## src/rtl/serial_add_if.sv

```systemverilog
// Handshake and operand/result bundle for the bit-serial adder.
// The requester (master) drives start and the operands; the adder (slave)
// returns busy/done and the held result.
interface serial_add_if #(
  parameter int WIDTH = 32
);
  logic             start;
  logic [WIDTH-1:0] x;
  logic [WIDTH-1:0] y;
  logic             cin;
  logic             busy;
  logic             done;
  logic [WIDTH-1:0] f;
  logic             cout;
  logic             overflow;

  modport master (
    output start, x, y, cin,
    input  busy, done, f, cout, overflow
  );

  modport slave (
    input  start, x, y, cin,
    output busy, done, f, cout, overflow
  );
endinterface

```

## src/rtl/serial_add.sv

```systemverilog
// Bit-serial WIDTH-bit adder: f = x + y + cin, one bit per clock, LSB first.
// A single full-adder slice walks the operand shift registers; the sum bits
// are shifted into an accumulator from the top so that after WIDTH cycles the
// accumulator holds the sum in natural bit order. Results (f, cout, overflow)
// are held in their own registers and only change on entry to DONE.
module serial_add #(
  parameter int WIDTH = 32
) (
  input  logic        clk,
  input  logic        rst_n,
  serial_add_if.slave bus
);

  localparam int CW = (WIDTH > 2) ? $clog2(WIDTH) : 1;
  localparam logic [CW-1:0] LAST_CNT = CW'(WIDTH - 1);

  typedef enum logic [1:0] {
    S_IDLE = 2'd0,
    S_RUN  = 2'd1,
    S_DONE = 2'd2
  } state_e;

  // Carry out of a full-adder slice.
  function automatic logic maj3(input logic a, input logic b, input logic c);
    return (a & b) | (a & c) | (b & c);
  endfunction

  state_e           state_q, state_d;
  logic [WIDTH-1:0] a_q, a_d;
  logic [WIDTH-1:0] b_q, b_d;
  logic [WIDTH-1:0] acc_q, acc_d;
  logic             carry_q, carry_d;
  logic [CW-1:0]    count_q, count_d;
  logic [WIDTH-1:0] f_q, f_d;
  logic             cout_q, cout_d;
  logic             ovf_q, ovf_d;
  logic             busy_q, busy_d;
  logic             done_q, done_d;

  logic             sum_s;
  logic             carry_nxt_s;

  // Next-state, datapath and result-register update logic.
  always_comb begin
    state_d     = state_q;
    a_d         = a_q;
    b_d         = b_q;
    acc_d       = acc_q;
    carry_d     = carry_q;
    count_d     = count_q;
    f_d         = f_q;
    cout_d      = cout_q;
    ovf_d       = ovf_q;
    sum_s       = a_q[0] ^ b_q[0] ^ carry_q;
    carry_nxt_s = maj3(a_q[0], b_q[0], carry_q);

    case (state_q)
      // IDLE and DONE both accept a new request; DONE goes straight back
      // to RUN so held-high start gives back-to-back results.
      S_IDLE, S_DONE: begin
        if (bus.start) begin
          a_d     = bus.x;
          b_d     = bus.y;
          carry_d = bus.cin;
          acc_d   = '0;
          count_d = '0;
          state_d = S_RUN;
        end else begin
          state_d = S_IDLE;
        end
      end

      S_RUN: begin
        a_d     = {1'b0, a_q[WIDTH-1:1]};
        b_d     = {1'b0, b_q[WIDTH-1:1]};
        acc_d   = {sum_s, acc_q[WIDTH-1:1]};
        carry_d = carry_nxt_s;
        if (count_q == LAST_CNT) begin
          // On the MSB cycle carry_q is the carry into the MSB, so the
          // signed overflow is formed here directly from it and the
          // carry out of the MSB slice.
          f_d     = {sum_s, acc_q[WIDTH-1:1]};
          cout_d  = carry_nxt_s;
          ovf_d   = carry_q ^ carry_nxt_s;
          state_d = S_DONE;
        end else begin
          count_d = count_q + {{(CW-1){1'b0}}, 1'b1};
          state_d = S_RUN;
        end
      end

      default: begin
        state_d = S_IDLE;
      end
    endcase

    busy_d = (state_d == S_RUN);
    done_d = (state_d == S_DONE);
  end

  // State, datapath and output registers; reset aborts any operation.
  always_ff @(posedge clk or negedge rst_n) begin
    if (!rst_n) begin
      state_q <= S_IDLE;
      a_q     <= '0;
      b_q     <= '0;
      acc_q   <= '0;
      carry_q <= 1'b0;
      count_q <= '0;
      f_q     <= '0;
      cout_q  <= 1'b0;
      ovf_q   <= 1'b0;
      busy_q  <= 1'b0;
      done_q  <= 1'b0;
    end else begin
      state_q <= state_d;
      a_q     <= a_d;
      b_q     <= b_d;
      acc_q   <= acc_d;
      carry_q <= carry_d;
      count_q <= count_d;
      f_q     <= f_d;
      cout_q  <= cout_d;
      ovf_q   <= ovf_d;
      busy_q  <= busy_d;
      done_q  <= done_d;
    end
  end

  assign bus.busy     = busy_q;
  assign bus.done     = done_q;
  assign bus.f        = f_q;
  assign bus.cout     = cout_q;
  assign bus.overflow = ovf_q;

endmodule

```

## src/flat_wrapper.sv

```systemverilog
// flat-port wrapper written by rule: the top's interface ports become plain ports
module serial_add_flat 
#(
  parameter int WIDTH = 32
)
  (clk, rst_n, bus_start, bus_x, bus_y, bus_cin, bus_busy, bus_done, bus_f, bus_cout, bus_overflow);
  serial_add_if #(.WIDTH(WIDTH)) bus_i ();
  input  logic clk;
  input  logic rst_n;
  input wire logic [$bits(bus_i.start)-1:0] bus_start;
  input wire logic [$bits(bus_i.x)-1:0] bus_x;
  input wire logic [$bits(bus_i.y)-1:0] bus_y;
  input wire logic [$bits(bus_i.cin)-1:0] bus_cin;
  output wire logic [$bits(bus_i.busy)-1:0] bus_busy;
  output wire logic [$bits(bus_i.done)-1:0] bus_done;
  output wire logic [$bits(bus_i.f)-1:0] bus_f;
  output wire logic [$bits(bus_i.cout)-1:0] bus_cout;
  output wire logic [$bits(bus_i.overflow)-1:0] bus_overflow;
  assign bus_i.start = bus_start;
  assign bus_i.x = bus_x;
  assign bus_i.y = bus_y;
  assign bus_i.cin = bus_cin;
  assign bus_busy = bus_i.busy;
  assign bus_done = bus_i.done;
  assign bus_f = bus_i.f;
  assign bus_cout = bus_i.cout;
  assign bus_overflow = bus_i.overflow;
  serial_add #(.WIDTH(WIDTH)) u_core (.clk(clk), .rst_n(rst_n), .bus(bus_i));
endmodule
```

## config.mk

```make
export PLATFORM = asap7
export DESIGN_NAME = serial_add_flat
export DESIGN_NICKNAME = d
export VERILOG_FILES = /design/src/rtl/serial_add_if.sv /design/src/rtl/serial_add.sv /design/src/flat_wrapper.sv
export SDC_FILE = /design/constraint.sdc
export NUM_CORES = 1
export LEC_CHECK = 0
export ABC_AREA = 0
export BUFFER_PORTS_ARGS = -buffer_cell BUFx4_ASAP7_75t_R
export CORE_MARGIN = 1.5
export CORE_UTILIZATION = 58
export CORNER = BC
export CTS_CLUSTER_DIAMETER = 10
export CTS_CLUSTER_SIZE = 30
export DETAILED_ROUTE_END_ITERATION = 8
export GPL_TIMING_DRIVEN = 0
export PLACE_DENSITY = 0.88
export SYNTH_ARGS = -nofsm -noshare
export SYNTH_HDL_FRONTEND = slang
export SYNTH_SLANG_ARGS = --single-unit
```

## constraint.sdc

```tcl
# times in ps, capacitances in fF
create_clock -name clk -period 210 [get_ports clk]
set_input_delay 42 -clock clk [delete_from_list [all_inputs] [get_ports clk]]
set_output_delay 42 -clock clk [all_outputs]
set_load 10 [all_outputs]
```

Word-level counts from Yosys, hierarchy flattened
Index checks and enable logic that the tools add are counted.
{"block": "totals", "register_bits": 140, "elab_cells": 47}
{"block": "op_classes", "add_sub_neg": 1, "eq_ne": 7, "muxes": 14, "bitwise_logic": 8, "reduce_logical": 6}
{"op": "32-bit case mux with 2 select lines", "count": 3}
{"op": "32-bit 2-to-1 mux", "count": 3}
{"op": "5-bit 2-to-1 mux", "count": 2}
{"op": "5-bit case mux with 2 select lines", "count": 1}
{"op": "5-bit by 1-bit adder with 5-bit output, second input constant", "count": 1}
{"op": "5-bit equality test, second input constant", "count": 1}
{"op": "2-bit by 1-bit equality test with 1-bit output, second input constant", "count": 2}
{"op": "2-bit equality test, second input constant", "count": 2}
{"op": "2-bit != test, second input constant", "count": 2}
{"op": "2-bit case mux with 2 select lines", "count": 1}
{"op": "2-bit AND reduction", "count": 2}
{"op": "1-bit AND", "count": 3}
{"op": "3-bit AND reduction", "count": 1}
{"op": "1-bit XOR", "count": 3}
{"op": "2-bit logical NOT", "count": 1}
{"op": "1-bit 2-to-1 mux", "count": 2}
{"op": "2-bit 2-to-1 mux", "count": 1}
{"op": "1-bit OR", "count": 2}
{"op": "1-bit case mux with 2 select lines", "count": 1}
{"op": "2-bit nonzero test", "count": 1}
{"op": "2-bit OR reduction", "count": 1}

Longest topological paths before layout
Gate-level depths: netlist (run 1).
{"block": "depth", "ltp_word": 4, "mapped_depth": 7, "ltp_nobuf": 5}

Least setup slack after synthesis (run 1)
No wires, ideal clock.
{"block": "synth_timing", "path_type": "reg2reg", "start": "register u_core.count_q[2]", "end": "register u_core.f_q[10], in the netlist u_core.bus.f[10]", "setup_time_ps": 14.8, "arrival_ps": 157.1, "required_time_ps": 195.2, "setup_slack_ps": 38.1, "stages_incl_launch_ff": 6, "n_path_buf": 2, "period_less_slack_ps": 171.9, "path_cell_list": "DFFASRHQNx1 > OR5x1 > BUFx6f > NOR3x2 > BUFx6f > OA21x2"}
{"block": "synth_via", "elab_chain_cells": 2}
{"item": "from (decl)", "line": "serial_add.sv:33", "text": "logic [CW-1:0] count_q, count_d;"}
{"item": "from (signal assigned)", "line": "serial_add.sv:121", "text": "count_q <= count_d;"}
{"item": "5-bit equality test", "line": "serial_add.sv:78", "text": "if (count_q == LAST_CNT) begin"}
{"item": "2-bit AND reduction (no source line)"}
{"item": "to (signal assigned)", "line": "serial_add.sv:110", "text": "f_q <= '0;"}
{"item": "to (signal assigned)", "line": "serial_add.sv:122", "text": "f_q <= f_d;"}
{"item": "to (decl)", "line": "serial_add.sv:34", "text": "logic [WIDTH-1:0] f_q, f_d;"}
No other way between the ends.
A chain may end at the register's enable or synchronous reset.

Final worst setup path (run 1)
{"block": "layout_timing", "start": "register u_core.done_q, in the netlist u_core.bus.done", "end": "output bus_done"}
{"item": "from (decl)", "line": "serial_add.sv:38", "text": "logic done_q, done_d;"}
{"item": "from (signal assigned)", "line": "serial_add.sv:126", "text": "done_q <= done_d;"}
{"item": "to (decl)", "line": "flat_wrapper.sv:15", "text": "output wire logic [$bits(bus_i.done)-1:0] bus_done;"}
No word-level cell between the ends.

==> report_table.html, run 1 <==
<table>
<tr><th>Metric</th><th>Value</th></tr>
<tr><th colspan="2">Run status</th></tr>
<tr><td>Outcome</td><td>complete, no violations</td></tr>
<tr><th colspan="2">Die</th></tr>
<tr><td>Chip Width</td><td>15.5 um</td></tr>
<tr><td>Top Ports</td><td>104</td></tr>
<tr><td>Full die area</td><td>242 um^2</td></tr>
<tr><td>Floorplan core area</td><td>156 um^2</td></tr>
<tr><td>Row Count</td><td>46</td></tr>
<tr><td>Initial cell density of the core</td><td>0.587</td></tr>
<tr><td>Die Ht</td><td>15.5 um</td></tr>
<tr><th colspan="2">Route</th></tr>
<tr><td>First-pass DRT Iterations</td><td>4</td></tr>
<tr><td>Detailed router's first-iteration violation count</td><td>386</td></tr>
<tr><td>Detailed-route DRC error count</td><td>0</td></tr>
<tr><td>Aggregate routed wire length</td><td>2030 um</td></tr>
<tr><td>Routed Antenna Nets</td><td>0</td></tr>
<tr><td>Avg WL per Cell</td><td>just over 2 um</td></tr>
<tr><td>Routed vias/inst</td><td>~7</td></tr>
<tr><td>Number of vias in the routed layout</td><td>7029</td></tr>
<tr><th colspan="2">Finish</th></tr>
<tr><td>Number of filler cells placed in the layout</td><td>654</td></tr>
<tr><td>Proportion of layout cells with a drive suffix above 1</td><td>0.310</td></tr>
<tr><td>Antenna diode count</td><td>0</td></tr>
<tr><td>Layout Nets</td><td>953</td></tr>
<tr><td>Non-Filler Instances</td><td>between 900 and 1000</td></tr>
<tr><td>Final design area excluding fillers</td><td>119 um^2</td></tr>
<tr><td>Leading cell types in the layout, fill and taps excluded</td><td>137 x DFFASRHQNx1_ASAP7_75t_R, 137 x TIEHIx1_ASAP7_75t_R, 136 x INVx1_ASAP7_75t_R, 102 x BUFx4_ASAP7_75t_R, 86 x BUFx2_ASAP7_75t_R</td></tr>
<tr><td>Syn-to-layout area delta</td><td>30.7%</td></tr>
<tr><th colspan="2">CTS</th></tr>
<tr><td>Clk slew on worst S/H paths</td><td>between 10 and 15 ps</td></tr>
<tr><td>Maximum buffer depth of the clock tree</td><td>2</td></tr>
<tr><td># clock sinks</td><td>137</td></tr>
<tr><td>Total number of H-tree levels</td><td>4</td></tr>
<tr><td>Clock tree from TritonCTS</td><td>done</td></tr>
<tr><td>Number of clock buffers inserted by TritonCTS</td><td>17</td></tr>
<tr><td>Latest clock arrival within the worst-skew pair</td><td>62 ps</td></tr>
<tr><td>Root Buffer Master</td><td>BUFx4_ASAP7_75t_R</td></tr>
<tr><th colspan="2">Yosys</th></tr>
<tr><td>Cell variety after synth</td><td>27</td></tr>
<tr><td>Synthesized area per cell</td><td>0.157 um^2</td></tr>
<tr><td>Number of synthesized register bits</td><td>137</td></tr>
<tr><td>Yosys warning count</td><td>1</td></tr>
<tr><td>Gate count of the mapped netlist</td><td>581</td></tr>
<tr><td>Share of synthesized area occupied by flip-flops and latches</td><td>0.569</td></tr>
<tr><td>Area of the mapped netlist</td><td>91.3 um^2</td></tr>
<tr><th colspan="2">Setup path</th></tr>
<tr><td>Data arrival, critical path</td><td>approximately 160 ps</td></tr>
<tr><td>Critical path's slowest cell</td><td>DFFASRHQNx1_ASAP7_75t_R</td></tr>
<tr><td>Category of the critical setup timing path</td><td>flop to output port</td></tr>
<tr><td>Reg2Reg Setup Slack</td><td>18 ps</td></tr>
<tr><td>Worst Path Buf+Inv</td><td>3</td></tr>
<tr><td>Required arrival time at the worst endpoint</td><td>168 ps</td></tr>
<tr><td>Number of cells on the worst reg-to-reg path</td><td>5</td></tr>
<tr><td>Critical path startpoint category</td><td>flop</td></tr>
<tr><td>Crit-path leading delay family</td><td>buffers and inverters</td></tr>
<tr><td>Capture point of the worst reg-to-reg path</td><td>u_core.bus.f[3]</td></tr>
<tr><td>Cell breakdown of the critical path</td><td>BUFx3, INVx5, BUFx6f</td></tr>
<tr><td>Startpoint of the most critical register-to-register path</td><td>u_core.count_q[0]</td></tr>
<tr><td>Critical Path Sink</td><td>bus_done</td></tr>
<tr><td>Launching instance or port of the critical path</td><td>u_core.bus.done</td></tr>
<tr><td>Critical Path Max Stage Delay</td><td>38 ps</td></tr>
<tr><td>CP Capture Type</td><td>output port</td></tr>
<tr><td>Maximum net fanout on the critical path</td><td>13</td></tr>
<tr><td>Instance count on the critical path</td><td>3</td></tr>
<tr><th colspan="2">Power and ir drop</th></tr>
<tr><td>Power density relative to cell area</td><td>44300 nW/um^2</td></tr>
<tr><td>Leak</td><td>0.0556 uW</td></tr>
<tr><td>Peak ir drop on the vdd network</td><td>around 11 mV</td></tr>
<tr><th colspan="2">Global routing</th></tr>
<tr><td>M3 Use GR</td><td>0.193</td></tr>
<tr><td>Global-route usage over all layers</td><td>0.0986</td></tr>
<tr><td>Wire length of the first global-routing pass</td><td>3140 um</td></tr>
<tr><td>Maximum number of pins on one net before global-route repair</td><td>138</td></tr>
<tr><td>M4 capacity usage during global routing</td><td>0.0332</td></tr>
<tr><td>M2 capacity usage during global routing</td><td>0.229</td></tr>
<tr><td>Total overflow reported by the global router</td><td>0</td></tr>
<tr><td>Vias in the first global route</td><td>6181</td></tr>
<tr><td>Busiest layer in global routing</td><td>M2</td></tr>
<tr><th colspan="2">Place</th></tr>
<tr><td>Post-Place Setup Slack</td><td>around 25 ps</td></tr>
<tr><td>Global placement routability congestion</td><td>0.578</td></tr>
<tr><td>I/O Buffers</td><td>103</td></tr>
<tr><td>Placed wire-length estimate</td><td>1400 um</td></tr>
<tr><td>Total placed cells including tap cells</td><td>approximately 910</td></tr>
<tr><td>Placed Area</td><td>approximately 110 um^2</td></tr>
<tr><th colspan="2">STA</th></tr>
<tr><td>Final clock period utilization by the worst path</td><td>0.971</td></tr>
<tr><td>Worst hold slack after final layout</td><td>slightly above 2 ps</td></tr>
<tr><td>Fin. max-slew vios</td><td>0</td></tr>
<tr><td>Min Clock Period, post-route</td><td>204 ps</td></tr>
<tr><td>Count of final setup violators</td><td>0</td></tr>
<tr><td>Pin slew with the least headroom to its limit</td><td>133 ps</td></tr>
<tr><td>Final count of hold timing violations</td><td>0</td></tr>
<tr><td>Relative slew slack</td><td>0.585</td></tr>
<tr><td>Maximum operating frequency</td><td>between 4000 and 5000 MHz</td></tr>
<tr><td>Setup TNS</td><td>0 ps</td></tr>
<tr><td>Worst clock skew</td><td>between 3 and 4 ps</td></tr>
<tr><td>Minimum setup slack in the final design</td><td>6.00 ps</td></tr>
<tr><th colspan="2">Min path</th></tr>
<tr><td>Beginning of the worst hold path</td><td>bus_y[12]</td></tr>
<tr><td>Class of the tightest hold or removal check</td><td>input pin to flop</td></tr>
<tr><th colspan="2">Job</th></tr>
<tr><td>Reported max-cap violation count</td><td>0</td></tr>
</table>
-- metal layers --
metal | vias up | wire (um)
M7 | - | 0
M6 | 0 | 0
M5 | 0 | 62
M4 | 73 | 259
M3 | 676 | 1020
M2 | 3776 | 685
M1 | 2504 | -
-- timing repair --
| item | in CTS | in global routing |
|---|---|---|
| setup endpoints to repair | 2 | 2 |
| endpoints found under the hold margin | 0 | 45 |
| setup buffers | 0 | 0 |
| hold buffers | 0 | 45 |
| gates resized for setup | 5 | 3 |
-- final cells by class --
type                       instances  area, um^2  share of cell area
inverter                         138        6.14              0.0514
timing repair buffer             150        14.5               0.122
clock buffer                      19        3.83              0.0321
buffer                            53        4.80              0.0402
tap                               92        2.68              0.0225
sequential                       137        51.9               0.435
tie                              137        5.99              0.0502
clock inverter                    13        1.12             0.00941
multi-input combinational        250        28.3               0.237
-- how the worst min path moves through the flow --
| stage | endpoint | slack (ps) | depth (start not counted) |
|---|---|---|---|
| floorplan | u_core.a_q[0] | 25 | 0 |
| global placement | u_core.count_q[4] | 42 | 1 |
| detailed placement | u_core.count_q[4] | 43 | 1 |
| CTS | u_core.a_q[7] | 0.08 | 2 |
| global route | u_core.a_q[2] | 0.03 | 2 |
| finish | u_core.b_q[12] | 2 | 2 |
-- cell families after synthesis --
| group | Yosys count | synth area share |
|---|---|---|
| adders and majority gates | 1 | 0.00224 |
| and+or+nand+nor | 111 | 0.115 |
| xor gates and xnor gates | 2 | 0.00351 |
| DFF | 137 | 0.569 |
| other | 1 | 0.000479 |
| buffers and inverters | 193 | 0.121 |
| AOI/OAI and AO/OA | 136 | 0.189 |
-- Yosys cell counts --
| cell type | instances | area share |
|---|---|---|
| AND3x1_ASAP7_75t_R | 63 | 0.060 |
| INVx1_ASAP7_75t_R | 137 | 0.066 |
| AOI211x1_ASAP7_75t_R | 1 | 0.0019 |
| BUFx3_ASAP7_75t_R | 1 | 0.00096 |
| OA21x2_ASAP7_75t_R | 35 | 0.039 |
| BUFx12f_ASAP7_75t_R | 1 | 0.0029 |
| OR5x1_ASAP7_75t_R | 1 | 0.0013 |
| BUFx6f_ASAP7_75t_R | 10 | 0.016 |
| AO22x1_ASAP7_75t_R | 1 | 0.0014 |
| XNOR2x2_ASAP7_75t_R | 1 | 0.0018 |
| OR3x1_ASAP7_75t_R | 2 | 0.0019 |
| OA211x2_ASAP7_75t_R | 1 | 0.0013 |
| NAND2x1_ASAP7_75t_R | 2 | 0.0019 |
| AOI21x1_ASAP7_75t_R | 1 | 0.0013 |
| DFFASRHQNx1_ASAP7_75t_R | 137 | 0.57 |
| FAx1_ASAP7_75t_R | 1 | 0.0022 |
| XOR2x2_ASAP7_75t_R | 1 | 0.0018 |
| BUFx2_ASAP7_75t_R | 43 | 0.034 |
| NOR3x2_ASAP7_75t_R | 1 | 0.0032 |
| AO32x1_ASAP7_75t_R | 33 | 0.042 |
| OR4x1_ASAP7_75t_R | 36 | 0.040 |
| TIEHIx1_ASAP7_75t_R | 1 | 0.00048 |
| INVx4_ASAP7_75t_R | 1 | 0.00096 |
| AND2x2_ASAP7_75t_R | 2 | 0.0019 |
| NOR2x1_ASAP7_75t_R | 2 | 0.0019 |
| AND4x1_ASAP7_75t_R | 2 | 0.0022 |
| AO221x1_ASAP7_75t_R | 64 | 0.10 |
-- flip-flops by register name (all words and copies together) (netlist names) --
| register | count |
|---|---|
| u_core.a_q | 32 |
| u_core.acc_q | 31 |
| u_core.b_q | 32 |
| u_core.bus.busy | 1 |
| u_core.bus.cout | 1 |
| u_core.bus.done | 1 |
| u_core.bus.f | 32 |
| u_core.bus.overflow | 1 |
| u_core.carry_q | 1 |
| u_core.count_q | 5 |
-- power breakdown --
group          leakage [uW]  internal, uW  total [uW]  switching (uW)
combinational        0.0359          1130        2570            1430
clock               0.00450           549         977             428
sequential           0.0152          1590        1740             157
-- through the flow --
stage,utilization,total power (uW)
3_3_place_gp,0.710,4210
6_report,0.767,5290
2_1_floorplan,-,3780
3_5_place_dp,0.710,4270
4_1_cts,0.741,5250
5_1_grt,0.767,5440
No activity file was read; power rests on OpenSTA's default activity.
==> inputs of run 2 (changes only) <==
- PLACE_DENSITY: 0.88 -> 0.82
==> run 2 against run 1 <==
Compared with the run above: sequential share of layout area increased by 0.74 points; worst setup slack lost 0.70 ps; routed wire length is 3.6% lower; critical path depth is the same; global-route usage decreased by 0.12 points; first-iteration DRC count decreased by 17%; cell count down 3.5%; via count decreased by 2.5%; clock skew shrank 0.065 ps; combinational power barely moved; flip-flop and latch count did not move; highest routed layer unchanged.
==> report_table.html, run 2 (synthesis results as in run 1) <==
<table>
<tr><th>Metric</th><th>Value</th></tr>
<tr><th colspan="2">Run status</th></tr>
<tr><td>Outcome</td><td>complete, no violations</td></tr>
<tr><th colspan="2">Setup path</th></tr>
<tr><td>Worst Path Buf+Inv</td><td>3</td></tr>
<tr><td>Critical path's slowest cell</td><td>DFFASRHQNx1_ASAP7_75t_R</td></tr>
<tr><td>Critical path startpoint category</td><td>flop</td></tr>
<tr><td>CP Capture Type</td><td>output port</td></tr>
<tr><td>Cell breakdown of the critical path</td><td>BUFx3, INVx5, BUFx6f</td></tr>
<tr><td>Crit-path leading delay family</td><td>buffers and inverters</td></tr>
<tr><td>Critical Path Max Stage Delay</td><td>about 38 ps</td></tr>
<tr><td>Required arrival time at the worst endpoint</td><td>168 ps</td></tr>
<tr><td>Data arrival, critical path</td><td>163 ps</td></tr>
<tr><td>Category of the critical setup timing path</td><td>flop to output port</td></tr>
<tr><td>Maximum net fanout on the critical path</td><td>13</td></tr>
<tr><th colspan="2">Route</th></tr>
<tr><td>Routed vias/inst</td><td>7.18</td></tr>
<tr><td>First-pass DRT Iterations</td><td>4</td></tr>
<tr><td>Detailed router's first-iteration violation count</td><td>320</td></tr>
<tr><td>Highest signal layer in the routed design</td><td>M5</td></tr>
<tr><td>M4 routed WL</td><td>~250 um</td></tr>
<tr><td>Avg WL per Cell</td><td>2.05 um</td></tr>
<tr><td>Number of vias in the routed layout</td><td>6853</td></tr>
<tr><td>Wire length the detailed router placed on M2</td><td>680 um</td></tr>
<tr><td>Aggregate routed wire length</td><td>between 1500 and 2000 um</td></tr>
<tr><td>WL M3</td><td>roughly 960 um</td></tr>
<tr><td>Detailed-route DRC error count</td><td>0</td></tr>
<tr><td>Routed Antenna Nets</td><td>0</td></tr>
<tr><th colspan="2">Place</th></tr>
<tr><td>Total placed cells including tap cells</td><td>912</td></tr>
<tr><td>Global placement routability congestion</td><td>0.566</td></tr>
<tr><td>Post-Place Setup Slack</td><td>roughly 26 ps</td></tr>
<tr><td>Placed wire-length estimate</td><td>1380 um</td></tr>
<tr><td>I/O Buffers</td><td>103</td></tr>
<tr><th colspan="2">Finish</th></tr>
<tr><td>Leading cell types in the layout, fill and taps excluded</td><td>137 x DFFASRHQNx1_ASAP7_75t_R, 137 x TIEHIx1_ASAP7_75t_R, 136 x INVx1_ASAP7_75t_R, 102 x BUFx4_ASAP7_75t_R, 64 x AO221x1_ASAP7_75t_R</td></tr>
<tr><td>Number of filler cells placed in the layout</td><td>694</td></tr>
<tr><td>Area used by multi-input combinational logic</td><td>28.3 um^2</td></tr>
<tr><td>Layout Nets</td><td>just over 900</td></tr>
<tr><td>Proportion of layout cells with a drive suffix above 1</td><td>0.282</td></tr>
<tr><td>Antenna diode count</td><td>0</td></tr>
<tr><td>Storage cell area</td><td>51.9 um^2</td></tr>
<tr><td>Non-Filler Instances</td><td>~950</td></tr>
<tr><td>Syn-to-layout area delta</td><td>28.5%</td></tr>
<tr><th colspan="2">Die</th></tr>
<tr><td>Chip Width</td><td>15.5 um</td></tr>
<tr><td>Floorplan core area</td><td>156 um^2</td></tr>
<tr><td>Top Ports</td><td>104</td></tr>
<tr><td>Row Count</td><td>46</td></tr>
<tr><td>Initial cell density of the core</td><td>0.587</td></tr>
<tr><td>Die Ht</td><td>between 15 and 20 um</td></tr>
<tr><td>Full die area</td><td>242 um^2</td></tr>
<tr><th colspan="2">Global routing</th></tr>
<tr><td>Maximum number of pins on one net before global-route repair</td><td>around 140</td></tr>
<tr><td>Wire length of the first global-routing pass</td><td>between 3000 and 4000 um</td></tr>
<tr><td>Total overflow reported by the global router</td><td>0</td></tr>
<tr><td>Vias in the first global route</td><td>just over 6000</td></tr>
<tr><td>Global-route usage over all layers</td><td>0.0974</td></tr>
<tr><th colspan="2">STA</th></tr>
<tr><td>RSZ-0062 raised after global routing</td><td>no</td></tr>
<tr><td>Final count of hold timing violations</td><td>0</td></tr>
<tr><td>Fin. max-slew vios</td><td>0</td></tr>
<tr><td>Maximum operating frequency</td><td>4890 MHz</td></tr>
<tr><td>Relative slew slack</td><td>0.591</td></tr>
<tr><td>Count of final setup violators</td><td>0</td></tr>
<tr><td>Setup TNS</td><td>0 ps</td></tr>
<tr><td>Min Clock Period, post-route</td><td>~200 ps</td></tr>
<tr><td>Pin slew with the least headroom to its limit</td><td>131 ps</td></tr>
<tr><td>Minimum setup slack in the final design</td><td>5.30 ps</td></tr>
<tr><td>Final clock period utilization by the worst path</td><td>0.975</td></tr>
<tr><td>Worst clock skew</td><td>3.40 ps</td></tr>
<tr><th colspan="2">CTS</th></tr>
<tr><td># clock sinks</td><td>137</td></tr>
<tr><td>Root Buffer Master</td><td>BUFx4_ASAP7_75t_R</td></tr>
<tr><td>Total number of H-tree levels</td><td>4</td></tr>
<tr><td>Maximum buffer depth of the clock tree</td><td>2</td></tr>
<tr><td>Clk slew on worst S/H paths</td><td>approximately 11 ps</td></tr>
<tr><td>Number of clock buffers inserted by TritonCTS</td><td>17</td></tr>
<tr><td>Latest clock arrival within the worst-skew pair</td><td>between 60 and 70 ps</td></tr>
<tr><td>Clock tree from TritonCTS</td><td>done</td></tr>
<tr><td>Number of buffers inserted by post-CTS setup repair</td><td>0</td></tr>
<tr><th colspan="2">Job</th></tr>
<tr><td>Reported max-cap violation count</td><td>0</td></tr>
<tr><th colspan="2">Power and ir drop</th></tr>
<tr><td>Peak ir drop on the vdd network</td><td>12.1 mV</td></tr>
<tr><td>Leak</td><td>0.0546 uW</td></tr>
<tr><td>Total power of the final layout</td><td>roughly 5400 uW</td></tr>
<tr><td>Power density relative to cell area</td><td>45600 nW/um^2</td></tr>
<tr><th colspan="2">Min path</th></tr>
<tr><td>Class of the tightest hold or removal check</td><td>input pin to flop</td></tr>
</table>
-- run 2: layout make-up --
cell class,count,area share
flip-flops and latches,137,0.443
multi-input cells,250,0.241
clock inverters,3,0.00224
plain buffers,53,0.0409
repair buffers,115,0.102
well taps,92,0.0229
tie cells,137,0.0511
clock buffers,29,0.0447
inverters,138,0.0523
-- run 2: timing repair --
item / CTS / global route
endpoints found under the hold margin: 0 / 11
endpoints found under the setup margin: 2 / 2
hold buffers: 0 / 10
gates resized for setup: 4 / 4
-- run 2: worst reg2reg max path, stage by stage (launching register included) --
cell and delay, ps:
DFFASRHQNx1_ASAP7_75t_R 54, OR5x1_ASAP7_75t_R 36, BUFx6f_ASAP7_75t_R 19, NOR3x2_ASAP7_75t_R 25, BUFx6f_ASAP7_75t_R 24, OA21x2_ASAP7_75t_R 18
-- run 2: metrics by stage --
| step | cell area, um^2 | hold slack [ps] | util |
|---|---|---|---|
| final | 117 | 2.61 | 0.754 |
| after floorplan | 97.3 | 25.1 | - |
| after global placement | 110 | 42.0 | 0.710 |
| after CTS | 116 | 1.45 | 0.745 |
| after global routing | 117 | 0.0141 | 0.754 |
| after detailed placement | 110 | 42.5 | 0.710 |
-- run 2: worst paths after layout --
kind / start / end / slack [ps] / depth (start not counted)
setup / recovery: u_core.bus.done / bus_done / 5 / 3
hold / removal: bus_x[18] / u_core.a_q[18] / 3 / 2
setup reg to reg: u_core.count_q[0] / u_core.bus.f[2] / 19 / 5
hold reg to reg: u_core.count_q[4] / u_core.count_q[4] / 44 / 1
max in group asynchronous: rst_n / u_core.bus.cout / 106 / 4
min in group asynchronous: rst_n / u_core.b_q[7] / 3 / 3
-- run 2: layer usage --
| layer | vias up | global-route usage |
|---|---|---|
| M7 | - | 0 |
| M6 | 0 | 0 |
| M5 | 0 | 0.0268 |
| M4 | 70 | 0.0320 |
| M3 | 638 | 0.192 |
| M2 | 3710 | 0.228 |
| M1 | 2435 | - |
-- run 2: report_power, final --
part | switching, uW | internal (uW)
Clock | 380 | 689
Sequential | 153 | 1590
Combinational | 1420 | 1120
==> inputs of run 3 (changes only) <==
- CORE_ASPECT_RATIO: not set -> 0.8
==> run 3 against run 2 <==
Compared with the run above: design area increased by 1.5%; largest cell class unchanged; hold slack got worse by 0.70 ps; utilization increased by 1.5 points; clock power about the same; fmax increased by 0.88%; highest routed layer unchanged; global-route usage decreased by 0.093 points; routed wire length decreased by 0.87%; via count increased by 1.8%; flip-flop and latch count unchanged; clock skew increased by 0.34 ps.
==> report_table.html, run 3 (synthesis results as in run 1) <==
<table>
<tr><th>Metric</th><th>Value</th></tr>
<tr><th colspan="2">Min path</th></tr>
<tr><td>Class of the tightest hold or removal check</td><td>input pin to flop</td></tr>
<tr><th colspan="2">Die</th></tr>
<tr><td>Die Ht</td><td>14.2 um</td></tr>
<tr><td>Row Count</td><td>41</td></tr>
<tr><td>Top Ports</td><td>between 100 and 150</td></tr>
<tr><td>Chip Width</td><td>about 17 um</td></tr>
<tr><td>Initial cell density of the core</td><td>0.590</td></tr>
<tr><td>Full die area</td><td>between 200 and 250 um^2</td></tr>
<tr><td>Floorplan core area</td><td>between 150 and 200 um^2</td></tr>
<tr><th colspan="2">STA</th></tr>
<tr><td>Fin. max-slew vios</td><td>0</td></tr>
<tr><td>Pin slew with the least headroom to its limit</td><td>around 150 ps</td></tr>
<tr><td>Worst clock skew</td><td>3.74 ps</td></tr>
<tr><td>Final clock period utilization by the worst path</td><td>0.966</td></tr>
<tr><td>Relative slew slack</td><td>0.545</td></tr>
<tr><td>Final count of hold timing violations</td><td>0</td></tr>
<tr><td>Min Clock Period, post-route</td><td>203 ps</td></tr>
<tr><td>RSZ-0062 raised after global routing</td><td>no</td></tr>
<tr><td>Setup TNS</td><td>0 ps</td></tr>
<tr><td>Count of final setup violators</td><td>0</td></tr>
<tr><td>Maximum operating frequency</td><td>4930 MHz</td></tr>
<tr><th colspan="2">Setup path</th></tr>
<tr><td>Critical path's slowest cell</td><td>DFFASRHQNx1_ASAP7_75t_R</td></tr>
<tr><td>Maximum net fanout on the critical path</td><td>13</td></tr>
<tr><td>Data arrival, critical path</td><td>161 ps</td></tr>
<tr><td>Critical path startpoint category</td><td>flop</td></tr>
<tr><td>CP Capture Type</td><td>output port</td></tr>
<tr><td>Category of the critical setup timing path</td><td>flop to output port</td></tr>
<tr><td>Required arrival time at the worst endpoint</td><td>168 ps</td></tr>
<tr><td>Critical Path Max Stage Delay</td><td>39 ps</td></tr>
<tr><td>Cell breakdown of the critical path</td><td>BUFx3, INVx5, BUFx6f</td></tr>
<tr><th colspan="2">Route</th></tr>
<tr><td>Routed vias/inst</td><td>7.18</td></tr>
<tr><td>Aggregate routed wire length</td><td>just under 2000 um</td></tr>
<tr><td>Routed Antenna Nets</td><td>0</td></tr>
<tr><td>Number of vias in the routed layout</td><td>between 6000 and 7000</td></tr>
<tr><td>Detailed router's first-iteration violation count</td><td>370</td></tr>
<tr><td>Detailed-route DRC error count</td><td>0</td></tr>
<tr><td>Avg WL per Cell</td><td>roughly 2 um</td></tr>
<tr><td>First-pass DRT Iterations</td><td>5</td></tr>
<tr><th colspan="2">Finish</th></tr>
<tr><td>Antenna diode count</td><td>0</td></tr>
<tr><td>Proportion of layout cells with a drive suffix above 1</td><td>0.304</td></tr>
<tr><td>Syn-to-layout area delta</td><td>30.4%</td></tr>
<tr><td>Number of filler cells placed in the layout</td><td>740</td></tr>
<tr><td>Layout Nets</td><td>about 950</td></tr>
<tr><td>Storage cell area</td><td>51.9 um^2</td></tr>
<tr><td>Area used by multi-input combinational logic</td><td>28.3 um^2</td></tr>
<tr><td>Leading cell types in the layout, fill and taps excluded</td><td>137 x DFFASRHQNx1_ASAP7_75t_R, 137 x TIEHIx1_ASAP7_75t_R, 136 x INVx1_ASAP7_75t_R, 102 x BUFx4_ASAP7_75t_R, 81 x BUFx2_ASAP7_75t_R</td></tr>
<tr><th colspan="2">Place</th></tr>
<tr><td>Global placement routability congestion</td><td>0.560</td></tr>
<tr><td>I/O Buffers</td><td>approximately 100</td></tr>
<tr><td>Placed wire-length estimate</td><td>1370 um</td></tr>
<tr><th colspan="2">Global routing</th></tr>
<tr><td>Total overflow reported by the global router</td><td>0</td></tr>
<tr><td>Wire length of the first global-routing pass</td><td>about 3000 um</td></tr>
<tr><td>Maximum number of pins on one net before global-route repair</td><td>approximately 140</td></tr>
<tr><td>Global-route usage over all layers</td><td>0.0965</td></tr>
<tr><td>Vias in the first global route</td><td>6157</td></tr>
<tr><th colspan="2">CTS</th></tr>
<tr><td>Clock tree from TritonCTS</td><td>done</td></tr>
<tr><td>Maximum buffer depth of the clock tree</td><td>2</td></tr>
<tr><td># clock sinks</td><td>137</td></tr>
<tr><td>Latest clock arrival within the worst-skew pair</td><td>62 ps</td></tr>
<tr><td>Number of clock buffers inserted by TritonCTS</td><td>17</td></tr>
<tr><td>Clk slew on worst S/H paths</td><td>11 ps</td></tr>
<tr><td>Total number of H-tree levels</td><td>4</td></tr>
<tr><td>Number of buffers inserted by post-CTS setup repair</td><td>0</td></tr>
<tr><td>Root Buffer Master</td><td>BUFx4_ASAP7_75t_R</td></tr>
<tr><th colspan="2">Power and ir drop</th></tr>
<tr><td>Leak</td><td>0.0558 uW</td></tr>
<tr><td>Peak ir drop on the vdd network</td><td>15.0 mV</td></tr>
<tr><td>Power density relative to cell area</td><td>44900 nW/um^2</td></tr>
<tr><td>Total power of the final layout</td><td>5340 uW</td></tr>
<tr><th colspan="2">Run status</th></tr>
<tr><td>Outcome</td><td>complete, no violations</td></tr>
<tr><th colspan="2">Job</th></tr>
<tr><td>Reported max-cap violation count</td><td>0</td></tr>
</table>
[run 3: worst paths after layout]
kind,to,slack [ps],cells past startpoint,from
setup / recovery,bus_done,7,3,u_core.bus.done
hold / removal,u_core.b_q[13],2,2,bus_y[13]
setup reg to reg,u_core.bus.f[20],21,5,u_core.count_q[0]
hold reg to reg,u_core.count_q[4],43,1,u_core.count_q[4]
max in group asynchronous,u_core.bus.f[21],77,5,rst_n
min in group asynchronous,u_core.b_q[13],6,3,rst_n
[run 3: metal layers]
metal	routed length, um	global-route usage	vias up
M5	81	0.0290	0
M2	651	0.226	3733
M1	-	-	2490
M7	0	0	-
M3	923	0.184	673
M4	283	0.0383	79
M6	0	0	0
[run 3: worst max-delay path: cells and delay by family, from the launching register on]
family | cells | cell delay (ps)
buffers and inverters | 3 | 56
DFF | 1 | 39
[run 3: cell type report]
class,instances,area share
clock inverters,4,0.00269
multi-input cells,250,0.238
clock buffers,26,0.0426
tie cells,137,0.0503
repair buffers,144,0.118
plain buffers,53,0.0403
inverters,138,0.0517
well taps,82,0.0201
flip-flops and latches,137,0.436
[run 3: per-stage QoR]
step                      hold slack [ps]  cell area (um^2)   util  worst slack [ps]  instances
final                                1.91               119  0.769              7.07        971
after global routing               0.0309               119  0.769             0.456        971
after CTS                            1.04               115  0.746             0.945        930
after detailed placement             42.6               110  0.712              25.0        902
after global placement               42.1               110  0.712              26.7        902
after floorplan                      25.1              97.3      -              38.1        717
[run 3: repair_timing]
item / 4_1_cts / 5_1_grt
resized for setup: 4 / 5
endpoints found under the hold margin: 0 / 58
setup endpoints to repair: 2 / 2
hold buffers: 0 / 39
[run 3: power breakdown]
part	switching, uW	internal (uW)	total, uW	leakage [uW]
registers	151	1590	1740	0.0152
clock network	380	677	1060	0.00500
logic	1410	1130	2550	0.0356
